## config.mk

```make
export PLATFORM = ihp-sg13g2
export DESIGN_NAME = cfg_port_arbiter
export DESIGN_NICKNAME = d
export VERILOG_FILES = /design/src/rtl/cfg_port_arbiter.sv
export SDC_FILE = /design/constraint.sdc
export NUM_CORES = 1
export LEC_CHECK = 0
export ABC_AREA = 1
export BUFFER_PORTS_ARGS = -buffer_cell sg13g2_buf_2
export CORE_MARGIN = 17
export CORE_UTILIZATION = 30
export CTS_BUF_LIST = sg13g2_buf_4
export CTS_CLUSTER_DIAMETER = 60
export DETAILED_ROUTE_END_ITERATION = 6
export GPL_TIMING_DRIVEN = 1
export PLACE_DENSITY = 0.66
export SLEW_MARGIN = 20
export SYNTH_ARGS = -nofsm -noshare
export SYNTH_HDL_FRONTEND = slang
export SYNTH_SLANG_ARGS = --single-unit
```

## constraint.sdc

```tcl
create_clock -name clk -period 2.7 [get_ports clk]
set_clock_uncertainty 0.05 [all_clocks]
set_input_delay 0.27 -clock clk [delete_from_list [all_inputs] [get_ports clk]]
set_output_delay 0.27 -clock clk [all_outputs]
set_load 0.02 [all_outputs]
```

## src/rtl/cfg_port_arbiter.sv

```systemverilog
// ---------------------------------------------------------------------------
// cfg_port_arbiter
//
// Purpose:
//   Two-port arbiter in front of a single configuration register file.
//   Port r0 carries NoC configuration packets, port r1 carries local host
//   accesses. One request is in flight at a time. Requests are granted
//   round-robin, issued as a one-cycle write or read strobe, and reads return
//   their data on a response channel tagged with the source port.
//
// Build option:
//   CFG_WR_ACK_EN - when defined, every write also produces one response
//                   (rsp_rdata = 0, rsp_id = source port). When undefined,
//                   writes complete silently.
//
// Ports:
//   clk, rst_n              clock, asynchronous active-low reset
//   r0_* / r1_*             request ports: valid, ready, wr, addr, wdata
//   rsp_valid, rsp_ready    response handshake
//   rsp_id, rsp_rdata       response source port and read data
//   config_we, config_re    one-cycle write / read strobes (never together)
//   config_waddr/raddr      target address (same latched value on both)
//   config_wdata            write data
//   config_rdata            read data, valid one cycle after config_re
//   busy                    high whenever the FSM is not in IDLE
//   dbg_state               current FSM state (0 IDLE, 1 ISSUE, 2 CAPTURE, 3 RSP)
//
// Handshake rule (all channels): a transfer happens on the rising clk edge
// where valid and ready are both high. A request holds valid and its payload
// stable until accepted; the response channel holds rsp_valid, rsp_id and
// rsp_rdata stable until rsp_ready is seen high.
// ---------------------------------------------------------------------------
module cfg_port_arbiter #(
  parameter int CAW = 15,
  parameter int CDW = 21
) (
  input  logic           clk,
  input  logic           rst_n,
  input  logic           r0_valid,
  output logic           r0_ready,
  input  logic           r0_wr,
  input  logic [CAW-1:0] r0_addr,
  input  logic [CDW-1:0] r0_wdata,
  input  logic           r1_valid,
  output logic           r1_ready,
  input  logic           r1_wr,
  input  logic [CAW-1:0] r1_addr,
  input  logic [CDW-1:0] r1_wdata,
  output logic           rsp_valid,
  input  logic           rsp_ready,
  output logic           rsp_id,
  output logic [CDW-1:0] rsp_rdata,
  output logic           config_we,
  output logic           config_re,
  output logic [CAW-1:0] config_waddr,
  output logic [CAW-1:0] config_raddr,
  output logic [CDW-1:0] config_wdata,
  input  logic [CDW-1:0] config_rdata,
  output logic           busy,
  output logic [1:0]     dbg_state
);

  typedef enum logic [1:0] {
    IDLE    = 2'd0,
    ISSUE   = 2'd1,
    CAPTURE = 2'd2,
    RSP     = 2'd3
  } state_t;

  state_t         state;
  logic           pref_id;    // port that wins when both ports are valid
  logic           lat_wr;
  logic [CAW-1:0] lat_addr;
  logic [CDW-1:0] lat_wdata;
  logic           lat_id;

  logic           gnt_id;
  logic           hs;
  logic           sel_wr;
  logic [CAW-1:0] sel_addr;
  logic [CDW-1:0] sel_wdata;

  // Round-robin grant: a lone valid port always wins; on contention the
  // preferred port (the one not granted last) wins.
  always_comb begin
    gnt_id = 1'b0;
    if (r0_valid && r1_valid) begin
      gnt_id = pref_id;
    end else if (r1_valid) begin
      gnt_id = 1'b1;
    end
  end

  // Ready is only offered in IDLE, only to the granted port, and is forced
  // low while reset is asserted.
  assign r0_ready = rst_n && (state == IDLE) && r0_valid && !gnt_id;
  assign r1_ready = rst_n && (state == IDLE) && r1_valid &&  gnt_id;
  assign hs       = r0_ready || r1_ready;

  assign sel_wr    = gnt_id ? r1_wr    : r0_wr;
  assign sel_addr  = gnt_id ? r1_addr  : r0_addr;
  assign sel_wdata = gnt_id ? r1_wdata : r0_wdata;

  always_ff @(posedge clk or negedge rst_n) begin
    if (!rst_n) begin
      state     <= IDLE;
      pref_id   <= 1'b0;
      lat_wr    <= 1'b0;
      lat_addr  <= '0;
      lat_wdata <= '0;
      lat_id    <= 1'b0;
      rsp_rdata <= '0;
      rsp_valid <= 1'b0;
      config_we <= 1'b0;
      config_re <= 1'b0;
    end else begin
      case (state)
        IDLE: begin
          if (hs) begin
            lat_wr    <= sel_wr;
            lat_addr  <= sel_addr;
            lat_wdata <= sel_wdata;
            lat_id    <= gnt_id;
            pref_id   <= ~gnt_id;
            // Strobes are registered here so they are high for exactly the
            // single ISSUE cycle.
            config_we <= sel_wr;
            config_re <= ~sel_wr;
            state     <= ISSUE;
          end
        end
        ISSUE: begin
          config_we <= 1'b0;
          config_re <= 1'b0;
          if (lat_wr) begin
`ifdef CFG_WR_ACK_EN
            rsp_rdata <= '0;
            rsp_valid <= 1'b1;
            state     <= RSP;
`else
            state     <= IDLE;
`endif
          end else begin
            state <= CAPTURE;
          end
        end
        CAPTURE: begin
          // config_rdata is valid in this cycle, one cycle after config_re.
          rsp_rdata <= config_rdata;
          rsp_valid <= 1'b1;
          state     <= RSP;
        end
        RSP: begin
          if (rsp_ready) begin
            rsp_valid <= 1'b0;
            state     <= IDLE;
          end
        end
        default: begin
          state <= IDLE;
        end
      endcase
    end
  end

  // Address and data stay on the latched values through CAPTURE and RSP.
  assign config_waddr = lat_addr;
  assign config_raddr = lat_addr;
  assign config_wdata = lat_wdata;
  assign rsp_id       = lat_id;
  assign busy         = (state != IDLE);
  assign dbg_state    = state;

endmodule

```

Word level (Yosys, flattened, before mapping)

Index checks and enable logic that the tools add are counted.

Register bits: 65
Input bits: 100

Equal/unequal tests: 5
Muxes and demuxes: 15
Bitwise operators: 2
Reduce and logical (&&, ||, !) cells: 16

Operators with widths:

| kind                                          | number |
|---|---|
| two-way mux 21 bit                            | 1 |
| two-way mux 15 bit                            | 1 |
| one-hot mux 2 bit (4 select lines)            | 1 |
| AND reduction 2 bit                           | 4 |
| logical AND 1 bit                             | 6 |
| two-way mux 1 bit                             | 6 |
| two-way mux 2 bit                             | 3 |
| one-hot mux 1 bit (2 select lines)            | 3 |
| nonzero test 2 bit                            | 3 |
| == test 2 bit, second input constant          | 2 |
| != test 2 bit, second input constant          | 2 |
| == test 2 x 1 -> 1 bit, second input constant | 1 |
| zero test 2 bit                               | 1 |
| inverter 1 bit                                | 2 |
| zero test 1 bit                               | 1 |
| logical OR 1 bit                              | 1 |

Logic depth before layout (Yosys ltp)

Depth after elaboration: 7
Gate-level depth with buffers: 8
Depth with buffers taken out: 7

Worst setup path after synthesis

No wires, ideal clock.

Kind: register to output
Start: register state[0], in the netlist dbg_state[0]
End: output port r0_ready
Data arrival time: 0.769 ns
Required time: 2.380 ns
Path slack: 1.611 ns
Stages on the path, launching flop included: 6
Path buffers: 2
Cells stage by stage: dfrbpq_1 > nor2_2 > nand3_1 > buf_4 > nor2_2 > buf_8

Cells in the longest elaborated chain, start to end: 4

RTL lines:

| item                           | line | source |
|---|---|---|
| start, declared                | 70   | `state_t state;` |
| start signal, assigned         | 106  | `state <= IDLE;` |
| start signal, assigned         | 129  | `state <= ISSUE;` |
| start signal, assigned         | 141  | `state <= IDLE;` |
| zero test 2 bit                | 96   | `assign r0_ready = rst_n && (state == IDLE) && r0_valid && !gnt_id;` |
| logical AND 1 bit (3 in a row) | 96   |  |
| end, declared                  | 40   | `output logic r0_ready,` |

Every way passes these cells.

Worst setup path after layout

Same ends and word-level chain as after synthesis.

==> summary.txt <==
Status
  • Status: complete, but fails checks
  • Failing checks: fanout limit

Global route
  • First-pass GRT wire length: ~20000 um
  • Global Route Usage Sum: 0.0646
  • Initial antenna violation count: 0
  • GRT overflow: 0
  • Largest net degree at the start of global routing: 17
  • Vias in the first global route: approximately 2900

Placed design
  • Port-buffer cells: 180
  • Placed instance count: slightly below 500
  • Gpl congestion: between 0.5 and 0.6
  • Dpl hpwl: ~11000 um

Layout
  • Utilization after layout: 0.425
  • Multi-input gate area: about 1800 um2
  • Number of fill cells: ~1100
  • Layout area overhead: 35.7%
  • Ratio of cells with drive above 1 in the final layout: 0.393
  • Nets: roughly 600
  • Fin cells: 516
  • Reg area: roughly 3200 um2
  • # diodes: 0

Yosys
  • Mux contribution to synthesized area: 0.0709
  • Synth Area per Inst: 17.7 um2
  • Post-Syn Instances: 303
  • Number of synthesized register bits: between 60 and 70
  • Largest family of logic cells by synthesized area: simple AND/OR/NAND/NOR gates
  • Syn_nets: a little over 400
  • Synthesized area: ~5400 um2
  • Simple-gate portion of the synthesized area: 0.212
  • Yosys cell types: 20
  • Ys Warns: 1
  • Post-synthesis compound-gate area fraction: 0.0594
  • Seq/Total Area, Yosys: 0.592
  • Xor and xnor area share after synthesis: 0

Routing
  • Vias/cell: 5.11
  • Total number of vias: between 2000 and 3000
  • Final WL: between 10000 and 15000 um
  • DRT iter0 DRCs: ~130
  • Final antenna-violating net count: 0
  • DR WL/cell: approximately 27 um
  • DRC: 0
  • Pre-antenna DRT Iters: 4

Setup path
  • R2R depth: 8
  • CP Launch Type: flip-flop
  • Critical path origin: dbg_state[0]$_DFFE_PN0P_
  • Top cell by count, worst path: nor2_2
  • R2R Setup Slk: approximately 1.2 ns
  • CP peak stage delay: 0.27 ns
  • Worst endpoint data arrival time: approximately 1.5 ns
  • Worst Setup End Kind: output port
  • CP Max Fanout: 8
  • Crit path buffers/inverters: 2
  • Reg2reg start: dbg_state[0]$_DFFE_PN0P_
  • CP required: 2.38 ns
  • CP delay by family, top: simple AND/OR/NAND/NOR gates
  • Slowest-stage cell, CP: nand3_1
  • Critical setup path kind: reg -> out
  • Critical-path cell list: nor2_2 > nand3_1 > nor2_2 > buf_1 > buf_2
  • Reg2reg end: config_raddr[12]$_DFFE_PN0P_

Floorplanning
  • Io pins: between 150 and 200
  • Die Height: roughly 170 um
  • Tap cells: 0
  • Die Wd: around 170 um
  • Die area: between 20000 and 30000 um2
  • Core Box Area: about 17000 um2
  • Starting Density: 0.313
  • FP Rows: 34

Timing
  • Final Critical Period: approximately 1.8 ns
  • Hold Worst Slack: about 0.11 ns
  • Setup TNS: 0 ns
  • Max Fclk: about 570 MHz
  • Final setup vio count: 0
  • Final Hold Fails: 0
  • RSZ-0062 raised after global routing: no
  • Worst slew pin tran: between 0.2 and 0.3 ns
  • Max-fanout violation count: 1
  • Final Max Slew Viols: 0
  • Tcrit/Tclk final: 0.654
  • Relative slew slack: 0.885

Pwr
  • P per Cell Area: ~550 nW/um2
  • Max IR drop VDD: 7.38 mV
  • Static leakage: between 600 and 700 nW

CTS
  • CTS Hold Buffers Added: 0
  • Clock latency on the worst-skew pair: ~0.28 ns
  • Number of H-tree levels: 4
  • Clk root buf: buf_4
  • CTS buffer count: 17
  • Clk buf depth: 2
  • Clock slew seen by the registers of the worst setup and hold paths: 0.04 ns
  • CTS resizes: 0
  • CTS tree: done
  • Postcts setup bufs: 0
  • CTS Sinks: 65

Run
  • MaxCap Viol Count: 0

Hold path
  • WHS Endpoint: dbg_state[1]$_DFFE_PN0P_
  • HP Class: in -> reg
  • Hold Crit Start: rsp_ready
  • Worst hold stages: 2
## worst max path at each step
| stage | to | slack, ns | cells past startpoint |
|---|---|---|---|
| floorplan | r0_ready | 1.61 | 5 |
| global placement | config_raddr[14]$_DFFE_PN0P_ | 1.19 | 8 |
| detailed placement | config_raddr[13]$_DFFE_PN0P_ | 1.11 | 8 |
| CTS | r0_ready | 0.88 | 5 |
| global route | r0_ready | 0.76 | 5 |
| finish | r0_ready | 0.93 | 5 |
## cells in the final DEF, fill, tap and decap left out
master	count
nand2_2	2
inv_2	1
buf_4	17
a21oi_1	13
nand3_1	49
nor3_1	1
a22oi_1	1
dfrbpq_1	65
nand2b_1	15
buf_2	180
a21oi_2	1
nor2_2	2
mux2_1	21
nor2_1	13
inv_1	26
nand2_1	57
buf_1	33
o21ai_1	18
a21o_1	1
## cells by family (layout without fill, tap and decap cells)
group,Yosys count,in the layout
and+or+nand+nor,139,139
buffers and inverters,44,257
DFF,65,65
muxes,21,21
AOI/OAI and AO/OA,34,34
## cell usage after synthesis
cell,n,area share
dfrbpq_1,65,0.59
nand2_1,57,0.077
nand3_1,49,0.083
buf_1,23,0.031
mux2_1,21,0.071
o21ai_1,18,0.030
nand2b_1,15,0.025
a21oi_1,13,0.022
nor2_1,13,0.018
inv_1,11,0.011
buf_2,6,0.010
buf_8,2,0.0088
nand2_2,2,0.0040
nor2_2,2,0.0040
a21o_1,1,0.0024
a21oi_2,1,0.0027
a22oi_1,1,0.0020
buf_4,1,0.0027
inv_2,1,0.0013
nor3_1,1,0.0017
## per-stage QoR
step                      power (mW)  cell area (um2)  worst slack, ns
after floorplan                 2.94             5380             1.61
after global placement          3.53             6970             1.19
after detailed placement        3.54             6970             1.11
after CTS                       4.05             7290            0.880
after global routing            4.22             7290            0.756
final                           4.00             7290            0.934
## report_power, final
part	total [mW]	switching [mW]	internal [mW]
Clock	0.497	0.251	0.246
Sequential	2.13	0.174	1.96
Combinational	1.37	0.768	0.605
## routing by layer
layer,track usage,routed length (um),vias to the layer above
Metal1,-,-,1457
Metal2,0.157,7560,1167
Metal3,0.107,6210,12
Metal4,0,31,0
Metal5,0,0,-
## layout make-up
class	count	area share
flip-flops and latches	65	0.437
inverters	12	0.00920
repair buffers	213	0.257
multi-input cells	194	0.252
clock buffers	17	0.0338
clock inverters	15	0.0112
## state kept, by name, summed over array words and instances (netlist names)
| register | cells |
|---|---|
| config_re | 1 |
| config_wdata | 21 |
| config_we | 1 |
| dbg_state | 2 |
| rsp_rdata | 21 |
| rsp_valid | 1 |
| pref_id | 1 |
| config_raddr | 15 |
| lat_wr | 1 |
| rsp_id | 1 |
No activity file was read; power rests on OpenSTA's default activity.
